[src/rtl/spi_cfg_sequencer.sv]
// spi_cfg_sequencer: queues register-write commands and serialises each as a 16-bit mode-0 SPI frame.
// Build macro SPI_SEQ_INIT_EN: after reset, writes 0x00 to registers 0..4 before accepting commands.
module spi_cfg_sequencer #(
    parameter int CLK_DIV    = 4,
    parameter int FIFO_DEPTH = 4,
    parameter int TRAIL_CLKS = 1,
    parameter int CS_GAP     = 8,
    parameter int MAX_ADDR   = 4
) (
    input  logic       clk,
    input  logic       rst_n,
    input  logic       cmd_valid,
    output logic       cmd_ready,
    input  logic [6:0] cmd_addr,
    input  logic [7:0] cmd_data,
    output logic       SCLK,
    output logic       nCS,
    output logic       COPI,
    output logic       busy,
    output logic       frame_done,
    output logic       err_addr
);
    localparam int CNT_MAX = ((2 * CLK_DIV) > CS_GAP) ? (2 * CLK_DIV - 1) : (CS_GAP - 1);
    localparam int CW      = (CNT_MAX > 0) ? $clog2(CNT_MAX + 1) : 1;
    localparam int PW      = $clog2(FIFO_DEPTH);
    localparam int QW      = PW + 1;
    localparam int TW      = (TRAIL_CLKS > 1) ? $clog2(TRAIL_CLKS) : 1;
    localparam logic [TW-1:0] TRAIL_LAST = (TRAIL_CLKS > 0) ? TW'(TRAIL_CLKS - 1) : '0;

    typedef enum logic [2:0] {
        IDLE  = 3'd0,
        SETUP = 3'd1,
        SHIFT = 3'd2,
        TRAIL = 3'd3,
        HOLD  = 3'd4,
        GAP   = 3'd5
    } state_t;

    state_t          state_reg, state_next;
    logic [CW-1:0]   cnt_reg;
    logic [3:0]      bit_reg;
    logic [TW-1:0]   trail_reg;
    logic [15:0]     shift_reg;

    logic [14:0]     fifo_mem [FIFO_DEPTH];
    logic [PW-1:0]   wr_ptr_reg, rd_ptr_reg;
    logic [QW-1:0]   count_reg, count_next;

    logic            sclk_reg, ncs_reg, copi_reg, busy_reg, frame_done_reg, err_addr_reg, cmd_ready_reg;
    logic            sclk_next, ncs_next, copi_next, busy_next, frame_done_next, err_addr_next, cmd_ready_next;

    logic            accept, legal, push, pop, start, load_init;
    logic            half_end, period_end, gap_end, last_bit, last_trail;
    logic            init_pending, init_pending_next;
    logic [6:0]      init_addr;

    assign accept     = cmd_valid && cmd_ready_reg;
    assign legal      = cmd_addr <= 7'(MAX_ADDR);
    assign push       = accept && legal;
    assign pop        = (state_reg == IDLE) && !init_pending && (count_reg != '0);
    assign start      = pop || load_init;

    assign half_end   = cnt_reg == CW'(CLK_DIV - 1);
    assign period_end = cnt_reg == CW'(2 * CLK_DIV - 1);
    assign gap_end    = cnt_reg == CW'(CS_GAP - 1);
    assign last_bit   = bit_reg == 4'd15;
    assign last_trail = trail_reg == TRAIL_LAST;

`ifdef SPI_SEQ_INIT_EN
    // Init frames bypass the FIFO; commands stay blocked until the fifth frame's gap has elapsed.
    logic [2:0] init_idx_reg;
    logic       init_pending_reg;

    assign init_pending      = init_pending_reg;
    assign init_pending_next = init_pending_reg &&
                               !((state_reg == GAP) && gap_end && (init_idx_reg == 3'd5));
    assign load_init         = (state_reg == IDLE) && init_pending_reg && (init_idx_reg != 3'd5);
    assign init_addr         = {4'd0, init_idx_reg};

    always_ff @(posedge clk or negedge rst_n) begin
        if (!rst_n) begin
            init_idx_reg     <= '0;
            init_pending_reg <= 1'b1;
        end else begin
            if (load_init)
                init_idx_reg <= init_idx_reg + 3'd1;
            init_pending_reg <= init_pending_next;
        end
    end
`else
    assign init_pending      = 1'b0;
    assign init_pending_next = 1'b0;
    assign load_init         = 1'b0;
    assign init_addr         = '0;
`endif

    // State register
    always_ff @(posedge clk or negedge rst_n) begin
        if (!rst_n)
            state_reg <= IDLE;
        else
            state_reg <= state_next;
    end

    // Next-state logic
    always_comb begin
        state_next = state_reg;
        case (state_reg)
            IDLE:    if (start) state_next = SETUP;
            SETUP:   if (half_end) state_next = SHIFT;
            SHIFT:   if (period_end && last_bit) state_next = (TRAIL_CLKS > 0) ? TRAIL : HOLD;
            TRAIL:   if (period_end && last_trail) state_next = HOLD;
            HOLD:    if (half_end) state_next = GAP;
            GAP:     if (gap_end) state_next = IDLE;
            default: state_next = IDLE;
        endcase
    end

    // Phase counter restarts on every state change and at the end of each SCLK period
    always_ff @(posedge clk or negedge rst_n) begin
        if (!rst_n) begin
            cnt_reg   <= '0;
            bit_reg   <= '0;
            trail_reg <= '0;
            shift_reg <= '0;
        end else begin
            if ((state_next != state_reg) || (state_reg == IDLE) ||
                (((state_reg == SHIFT) || (state_reg == TRAIL)) && period_end))
                cnt_reg <= '0;
            else
                cnt_reg <= cnt_reg + 1'b1;

            if (state_reg == SETUP)
                bit_reg <= '0;
            else if ((state_reg == SHIFT) && period_end)
                bit_reg <= bit_reg + 4'd1;

            if (state_reg != TRAIL)
                trail_reg <= '0;
            else if (period_end)
                trail_reg <= trail_reg + 1'b1;

            // Shifting on the last high cycle makes COPI change together with the SCLK fall
            if (start)
                shift_reg <= load_init ? {1'b1, init_addr, 8'h00} : {1'b1, fifo_mem[rd_ptr_reg]};
            else if ((state_reg == SHIFT) && half_end)
                shift_reg <= {shift_reg[14:0], 1'b0};
        end
    end

    always_ff @(posedge clk) begin
        if (push)
            fifo_mem[wr_ptr_reg] <= {cmd_addr, cmd_data};
    end

    always_comb begin
        count_next = count_reg;
        if (push && !pop)
            count_next = count_reg + 1'b1;
        else if (!push && pop)
            count_next = count_reg - 1'b1;
    end

    always_ff @(posedge clk or negedge rst_n) begin
        if (!rst_n) begin
            wr_ptr_reg <= '0;
            rd_ptr_reg <= '0;
            count_reg  <= '0;
        end else begin
            if (push)
                wr_ptr_reg <= wr_ptr_reg + 1'b1;
            if (pop)
                rd_ptr_reg <= rd_ptr_reg + 1'b1;
            count_reg <= count_next;
        end
    end

    // Output decode; every pin is registered, so the pins trail the state by one cycle
    always_comb begin
        ncs_next        = !((state_reg == SETUP) || (state_reg == SHIFT) ||
                            (state_reg == TRAIL) || (state_reg == HOLD));
        sclk_next       = ((state_reg == SHIFT) || (state_reg == TRAIL)) && (cnt_reg < CW'(CLK_DIV));
        copi_next       = ((state_reg == SETUP) || (state_reg == SHIFT)) && shift_reg[15];
        frame_done_next = (state_reg == GAP) && (cnt_reg == '0);
        busy_next       = (state_reg != IDLE) || (count_reg != '0) || init_pending;
        err_addr_next   = accept && !legal;
        cmd_ready_next  = (count_next != QW'(FIFO_DEPTH)) && !init_pending_next;
    end

    always_ff @(posedge clk or negedge rst_n) begin
        if (!rst_n) begin
            sclk_reg       <= 1'b0;
            ncs_reg        <= 1'b1;
            copi_reg       <= 1'b0;
            busy_reg       <= 1'b0;
            frame_done_reg <= 1'b0;
            err_addr_reg   <= 1'b0;
            cmd_ready_reg  <= 1'b0;
        end else begin
            sclk_reg       <= sclk_next;
            ncs_reg        <= ncs_next;
            copi_reg       <= copi_next;
            busy_reg       <= busy_next;
            frame_done_reg <= frame_done_next;
            err_addr_reg   <= err_addr_next;
            cmd_ready_reg  <= cmd_ready_next;
        end
    end

    assign SCLK       = sclk_reg;
    assign nCS        = ncs_reg;
    assign COPI       = copi_reg;
    assign busy       = busy_reg;
    assign frame_done = frame_done_reg;
    assign err_addr   = err_addr_reg;
    assign cmd_ready  = cmd_ready_reg;

endmodule
[config.mk]
export PLATFORM = asap7
export DESIGN_NAME = spi_cfg_sequencer
export DESIGN_NICKNAME = d
export VERILOG_FILES = /design/src/rtl/spi_cfg_sequencer.sv
export SDC_FILE = /design/constraint.sdc
export NUM_CORES = 1
export LEC_CHECK = 0
export ABC_AREA = 1
export BUFFER_PORTS_ARGS = -buffer_cell BUFx2_ASAP7_75t_R
export CAP_MARGIN = 10
export CORE_ASPECT_RATIO = 1.4
export CORE_UTILIZATION = 40
export CORNER = WC
export DETAILED_ROUTE_END_ITERATION = 10
export GPL_TIMING_DRIVEN = 0
export HOLD_SLACK_MARGIN = 5.0
export PLACE_DENSITY_LB_ADDON = 0.12
export SLEW_MARGIN = 20
export SYNTH_ARGS = -nofsm -noshare
export SYNTH_HDL_FRONTEND = slang
export SYNTH_SLANG_ARGS = --single-unit
[constraint.sdc]
# times in ps, capacitances in fF
create_clock -name clk -period 581 [get_ports clk]
set_clock_uncertainty 15 [all_clocks]
set_input_delay 116.2 -clock clk [delete_from_list [all_inputs] [get_ports clk]]
set_output_delay 116.2 -clock clk [all_outputs]
set_load 5 [all_outputs]
### After elaboration in Yosys (flattened, before gate mapping)

Memories as Yosys holds them, arrays and structs flattened.
Index checks and enable logic that the tools add are counted.

| storage, ports and cells | value |
|---|---|
| memory bits (read-only) | 0 |
| memories | 1 |
| RAM bits | 60 |
| word-level logic and storage cells | 87 |
| input port bits | 18 |
| latch bits | 0 |
| bits in registers | 41 |
| output and inout bits | 7 |

Memories:

| memory | words | width | read ports | clocked after memory_dff | wr ports | RTL line | RTL |
|---|---|---|---|---|---|---|---|
| fifo_mem | 4 | 15 | 1 | 0 | 1 | 45 | `logic [14:0] fifo_mem [FIFO_DEPTH];` |

| operators by class | value |
|---|---|
| mux-type cells | 18 |
| bitwise operators | 1 |
| multiply operators | 0 |
| reductions and logical operators | 32 |
| divide/modulo/power cells | 0 |
| add/sub/neg operators | 7 |
| order comparisons | 2 |
| equality and inequality tests | 11 |
| shift-type cells | 0 |

Operators with widths:

| cell | number |
|---|---|
| two-way mux 16 bit | 2 |
| two-way mux 3 bit | 9 |
| case mux 3 bit (6 select lines) | 1 |
| logical AND 1 bit | 14 |
| equality test 3 x 2 -> 1 bit, second input constant | 3 |
| equality test 3 bit, second input constant | 3 |
| two-way mux 4 bit | 2 |
| less-or-equal comparator 7 x 3 -> 1 bit, second input constant | 1 |
| logical OR 1 bit | 7 |
| adder 3 x 1 -> 3 bit, second input constant | 2 |
| logical NOT 3 bit | 2 |
| nonzero test 2 bit | 3 |
| nonzero test 3 bit | 2 |
| adder 2 x 1 -> 2 bit, second input constant | 2 |
| adder 4 x 1 -> 4 bit, second input constant | 1 |
| equality test 4 bit, second input constant | 1 |
| logical NOT 1 bit | 4 |
| two-way mux 1 bit | 4 |
| equality test 3 x 1 -> 1 bit, second input constant | 1 |
| < comparator 3 bit, second input constant | 1 |
| inequality test 3 x 2 -> 1 bit, second input constant | 1 |
| inequality test 3 bit | 1 |
| inequality test 3 bit, second input constant | 1 |
| subtractor 3 x 1 -> 3 bit, second input constant | 1 |
| other kinds (2) | 2 |

### Longest topological paths before layout

Gate-level depths: netlist (run 1).

| logic depth | value |
|---|---|
| depth in word-level cells | 8 |
| mapped depth | 9 |
| mapped depth without buffers | 9 |

### Least setup slack after synthesis (run 1)

No wires, ideal clock.

| path | value |
|---|---|
| path kind | flip-flop to flip-flop |
| start | reg state_reg[2] |
| end | reg shift_reg[13] |
| cell stages (with the launch flop) | 8 |
| arrival | 380.0 ps |
| buffers on the path | 1 |
| period minus slack after synthesis | 433.8 ps |
| required time | 527.2 ps |
| setup slack | 147.2 ps |
| path through | DFFASRHQNx1 > NAND2x2 > NOR2x1 > AND2x2 > NOR2x2 > BUFx4f > INVx3 > OAI22x1 |

| between the ends | value |
|---|---|
| cells in the longest elaborated chain, start to end | 3 |
| elaborated cells on any way between the ends | 6 |

Ends and longest elaborated chain:

| item | RTL line | RTL |
|---|---|---|
| start, declared | 39 | `state_t state_reg, state_next;` |
| start signal, assigned | 102 | `state_reg <= state_next;` |
| equality test 3 x 2 -> 1 bit or logical NOT 3 bit (tied branches) | 146, 60 |  |
| logical AND 1 bit, on equally long branches | 146, 60 |  |
| nonzero test 2 bit (no source line) or two-way mux 16 bit (tied branches) | -- |  |
| end signal, assigned | 145 | `shift_reg <= load_init ? {1'b1, init_addr, 8'h00} : {1'b1, fifo_mem[rd_ptr_reg]};` |
| end signal, assigned | 147 | `shift_reg <= {shift_reg[14:0], 1'b0};` |
| end, declared | 43 | `logic [15:0] shift_reg;` |

Parallel ways exist; a longest one is shown, timed or not.
A chain may end at the register's enable or synchronous reset.

### Worst setup path after layout (run 1)

| path | value |
|---|---|
| start | reg state_reg[2] |
| end | reg shift_reg[4] |

Same word-level chain as after synthesis.

==> results of run 1 <==
[cell families after synthesis]
logic type	count (synthesis)	synth area share
buffers and inverters	70	0.06159
and+or+nand+nor	137	0.2030
AOI/OAI and AO/OA	148	0.2200
xor gates and xnor gates	9	0.02155
other	1	0.0006529
DFF	101	0.4931
[area by class of cell]
class,instances,area [µm²],area share
plain buffers,20,1.823,0.02406
clock buffers,10,1.356,0.01790
clock inverters,5,0.6124,0.008085
inverters,50,2.304,0.03041
multi-input cells,294,29.79,0.3933
flip-flops and latches,101,33.04,0.4362
well taps,112,3.266,0.04312
tie cells,41,1.793,0.02368
repair buffers,24,1.764,0.02329
[metal layers]
layer	part of all wire	up-vias	GRT usage	routed length, µm
M7	0	-	0	0
M6	0	0	0	0
M5	0.025	0	0.02220	31
M4	0.039	26	0.01182	47
M3	0.56	117	0.1572	682
M2	0.38	2263	0.1454	459
M1	-	1640	-	-
[power breakdown]
| part | switching [mW] | internal, mW |
|---|---|---|
| registers | 0.0284 | 0.214 |
| logic | 0.0347 | 0.0485 |
| clock network | 0.0543 | 0.0389 |
[placed cells by master, fill, tap and decap left out, types with 9 or more instances in the layout]
cell         Yosys  layout
AOI21x1         11      11
NAND2x1         12      12
AND3x1          10      10
INVx1           44      44
NOR2x1          78      78
AO21x1          91      91
AO21x2          20      20
BUFx2            9      32
TIEHIx1          1      41
BUFx4            0       9
DFFASRHQNx1     41      41
DFFHQNx1        60      60
[worst reg2reg max path, stage by stage, from the launching register on]
cell,delay [ps]
DFFASRHQNx1,138
NAND2x2,59
NOR2x1,44
AND2x2,61
NOR2x2,41
BUFx4f,48
INVx3,28
OAI22x1,23
[metrics by stage]
stage | worst slack (ps) | utilization | cells | power [mW] | area (µm²)
floorplan | 147.2 | - | 506 | 0.3209 | 68.74
global placement | 60.52 | 0.4472 | 642 | 0.3317 | 73.76
detailed placement | 59.99 | 0.4473 | 642 | 0.3326 | 73.77
finish | 92.21 | 0.4592 | 657 | 0.4196 | 75.74
global route | 72.73 | 0.4592 | 657 | 0.4330 | 75.74
CTS | 87.75 | 0.4592 | 657 | 0.4219 | 75.74
[final timing paths]
kind,cells past startpoint,endpoint,from,slack [ps]
setup / recovery,7,shift_reg[4],state_reg[2],92
hold / removal,1,frame_done,rst_n,27
setup reg to reg,7,shift_reg[4],state_reg[2],92
hold reg to reg,1,fifo_mem[3][13],fifo_mem[3][13],64
max in group asynchronous,1,nCS,rst_n,435
min in group clk,2,fifo_mem[2][3],cmd_data[3],35
==> run_results.csv, run 1 <==
group,metric,value,unit
worst_setup_path,cp-end-kind,"flip-flop",
worst_setup_path,slowest_delay,138,ps
clocking,clock-sinks,101,
yosys,synth_cells,466,
floorplan,core_area,164.9,µm²
clocking,numCtsBuffers,9,
clocking,cts_setup_buffers,0,
sta,final_hold_viol_count,0,
yosys,synth_area_leaders,"DFFHQNx1 (26%), DFFASRHQNx1 (23%), AO21x1 (12%)",
drt,drc_errors,0,
yosys,synth_seq_cells,101,
sta,min_period,488.8,ps
floorplan,pin_count,25,
drt,drt_wl_total,1220,µm
yosys,synth_top_cells_by_count,"AO21x1 (91), NOR2x1 (78), DFFHQNx1 (60), INVx1 (44), DFFASRHQNx1 (41)",
clocking,cts_tree,"done",
drt,vias,4046,
final_layout,n_antenna_cell,0,
floorplan,die-area,224.0,µm²
worst_setup_path,critPathLaunchType,"flip-flop",
drt,viasPerCell,6.158,
clocking,cts_hold_buf,0,
drt,drtPass1Iterations,4,
global_route,grt_max_degree,42,
floorplan,die_w,12.94,µm
clocking,path_clk_slew,44,ps
yosys,postSynth.asyncResetShare,0.4059,
sta,post-route-period-util,0.8413,
global_route,grt_pass1_vias,4017,
yosys,synth_ff_type,"DFFHQNx1",
worst_hold_path,hold_class,"input port to async pin",
clocking,cts_buffer_depth,2,
yosys,yosysTopAreaCellShare,0.2612,
final_layout,fillers,840,
global_route,grt_first_pass_wirelength,1957,µm
power,p_leak,868.1,nW
clocking,root_buffer,"BUFx4",
clocking,clk_latency,98,ps
sta,setup-violations-final,0,
placed_design,place.gp.congestion,0.5336,
global_route,grt_use_total,0.06968,
final_layout,layout.nets,559,
power,irDropWorstVdd,1878,µV
clocking,post_cts_resized,0,
worst_setup_path,worstSetupPathType,"flip-flop to flip-flop",
power,p_per_area,5539,nW/µm²
yosys,synth_most_common_cell,"AO21x1",
floorplan,rows,56,
flow_run,cap_viol_max_count,0,
sta,worst_slew_pin_slew,189.0,ps
worst_setup_path,crit_path_max_fanout,10,
worst_setup_path,crit_chain,"NAND2x2, NOR2x1, AND2x2, NOR2x2, BUFx4f, INVx3, OAI22x1",
drt,postRouteAntennaNets,0,
final_layout,final_layout_size_suffix_gt1_frac,0.2202,
global_route,grt-ovfl-total,0,
sta,fmaxAchievable,2046,MHz
worst_setup_path,slowest_stage,"DFFASRHQNx1",
placed_design,hpwl,888.3,µm
yosys,seq_area_frac_synth,0.4931,
worst_setup_path,critPathArrivalTime,538,ps
sta,whs,26.91,ps
worst_setup_path,critical_path.top_delay_family,"simple AND/OR/NAND/NOR gates",
floorplan,die_y,17.31,µm
yosys,synth_area,67.00,µm²
status,run_status,"complete, no violations",
final_layout,area_growth,13.06,%
yosys,synth.avg_cell_area,0.1438,µm²
floorplan,initial_utilization,0.4062,
sta,slew_violations,0,
final_layout,largest_reg_flops,60,
sta,relSlewSlack,0.4093,
yosys,yosysTopAreaCell,"DFFHQNx1",
placed_design,portBuffers,24,
drt,drt_iter0_markers,58,
sta,rsz0062_at_grt,"no",
drt,wl_per_cell,1.857,µm
worst_setup_path,crit_buf_inv,2,
sta,tns,0,ps
yosys,yosysUniqueCellTypes,34,
worst_setup_path,cp.required,630,ps
yosys,ys_warn_count,1,
clocking,h-tree-depth,3,
No activity file was read; power rests on OpenSTA's default activity.
==> run 2: changes to the inputs <==
- clock period: 581 -> 445 ps (I/O delays scaled with it)
==> run 2 against run 1 <==
  * Clock power rose by 31%
  * Routed wire length rose by 2.7%
  * Cell count rose by 4.6%
  * Sequential power rose by 30%
  * Flip-flop and latch count did not move
  * Setup slack got worse by 80 ps
  * Count of clock-buffer cells in the layout did not move
  * Register-to-register slack got worse by 80 ps
  * Largest power group unchanged
  * Utilization rose by 1.5 points
==> run_results.csv, run 2 (synthesis results as in run 1) <==
group,metric,value,unit
drt,viasPerCell,6.147,
power,p_int,0.3940,mW
floorplan,die_w,12.94,µm
worst_setup_path,r2r_slack,12,ps
floorplan,pin_count,25,
final_layout,final_common_cell,"AO21x1",
final_layout,largest_reg_flops,60,
final_layout,layout.nets,589,
worst_setup_path,cp-end-kind,"flip-flop",
worst_setup_path,r2r_end,"cnt_reg[1]",
worst_setup_path,critPathLaunchType,"flip-flop",
clocking,path_clk_slew,45,ps
placed_design,place.gp.congestion,0.5336,
floorplan,rows,56,
power,clkPwrFrac,0.222,
worst_setup_path,crit_path_max_fanout,6,
worst_hold_path,holdPathStages,2,
worst_setup_path,timing.rr.start,"state_reg[0]",
sta,worst_slew_pin_slew,190.0,ps
clocking,cts_tree,"done",
worst_hold_path,hold_class,"input port to flip-flop",
drt,drt_iter0_markers,68,
sta,rsz0062_at_grt,"yes",
global_route,grt-ovfl-total,0,
clocking,clk_latency,98,ps
power,swShare,0.2801,
global_route,grt_pass1_vias,4083,
clocking,h-tree-depth,3,
clocking,cts_buffer_depth,2,
sta,setup-violations-final,0,
worst_setup_path,r2r_cells,7,
power,combPwrFrac,0.201,
drt,drc_errors,0,
drt,drt_wl_total,1253,µm
worst_setup_path,cp.required,522,ps
final_layout,area_growth,16.82,%
floorplan,die-area,224.0,µm²
sta,tns,0,ps
drt,wl_per_cell,1.824,µm
clocking,numCtsBuffers,9,
worst_setup_path,worstSetupPathType,"flip-flop to flip-flop",
power,p_leak,932.7,nW
final_layout,n_antenna_cell,0,
sta,final_hold_viol_count,0,
floorplan,core_area,164.9,µm²
placed_design,hpwl,888.3,µm
final_layout,fillers,846,
global_route,grt_use_total,0.07064,
floorplan,die_y,17.31,µm
power,total_power,0.5486,mW
status,run_status,"complete, no violations",
worst_setup_path,critical_path.startpoint,"state_reg[0]",
worst_setup_path,critPathArrivalTime,510,ps
sta,relSlewSlack,0.4063,
sta,slew_violations,0,
sta,post-route-period-util,0.9736,
drt,postRouteAntennaNets,0,
placed_design,portBuffers,24,
drt,drtPass1Iterations,4,
clocking,clock-sinks,101,
global_route,grt_first_pass_wirelength,1984,µm
power,seqPwrFrac,0.577,
power,p_per_area,7009,nW/µm²
global_route,grt_max_degree,42,
final_layout,mostFrequentLayoutCells,"AO21x1 (91), NOR2x1 (77), BUFx2 (61)",
drt,vias,4223,
clocking,root_buffer,"BUFx4",
final_layout,layout.cells.non_filler,687,
final_layout,final_layout_size_suffix_gt1_frac,0.2696,
sta,fmaxAchievable,2308,MHz
power,irDropWorstVdd,2461,µV
worst_setup_path,cp-endpoint,"cnt_reg[1]",
placed_design,placed_cells,642,
sta,whs,11.23,ps
floorplan,initial_utilization,0.4062,
flow_run,cap_viol_max_count,0,
sta,min_period,433.3,ps
power,p_sw,0.1536,mW
## run 2: worst max-delay path: stages (launching register included)
cell and delay, ps:
DFFASRHQNx1 126, INVx2 40, AND3x2 69, INVx1 33
AO21x1 36, AND2x2 34, AOI21x1 42, NOR3x1 31
## run 2: worst min path at each step
stage / from / end / slack (ps)
floorplan: rst_n / nCS / 31
global placement: fifo_mem[3][14] / fifo_mem[3][14] / 64
detailed placement: fifo_mem[3][12] / fifo_mem[3][12] / 64
CTS: cmd_data[3] / fifo_mem[2][3] / 7
global route: cmd_data[5] / fifo_mem[2][5] / 7
finish: cmd_data[5] / fifo_mem[2][5] / 11
## run 2: timing repair
| item | in CTS | in global routing |
|---|---|---|
| setup buffers | 8 | 16 |
| setup endpoints to repair | 24 | 17 |
| hold buffers | 1 | 5 |
| resized for setup | 9 | 2 |
| pin swaps | 1 | 4 |
| endpoints found under the hold margin | 19 | 14 |
## run 2: layout make-up
| type | count | area, µm² | area share |
|---|---|---|---|
| plain buffers | 20 | 1.910 | 0.02440 |
| flip-flops and latches | 101 | 33.04 | 0.4221 |
| inverters | 50 | 2.347 | 0.02999 |
| clock inverters | 5 | 0.6124 | 0.007824 |
| clock buffers | 10 | 1.356 | 0.01732 |
| tie cells | 41 | 1.793 | 0.02291 |
| multi-input cells | 294 | 29.98 | 0.3830 |
| well taps | 112 | 3.266 | 0.04173 |
| repair buffers | 54 | 3.966 | 0.05067 |
## run 2: metal layers
layer,global-route usage,share of wire,wire [µm],vias up
M1,-,-,-,1700
M2,0.1457,0.38,473,2383
M3,0.1608,0.56,703,114
M4,0.01218,0.035,44,26
M5,0.02220,0.024,30,0
M6,0,0,0,0
M7,0,0,0,-
## run 2: power by group through the flow
stage	clock network (mW)	logic (mW)	registers [mW]
floorplan	0	0.0973	0.321
global placement	0	0.108	0.325
detailed placement	0	0.109	0.325
CTS	0.124	0.110	0.317
global route	0.130	0.116	0.320
finish	0.122	0.110	0.317
## run 2: through the flow
step	setup WS (ps)	area [µm²]	utilization
after detailed placement	-48.82	73.77	0.4473
after global routing	0.06806	78.27	0.4745
after global placement	-48.28	73.76	0.4472
after CTS	-1.507	76.69	0.4650
after floorplan	11.15	68.74	-
final	11.75	78.27	0.4745
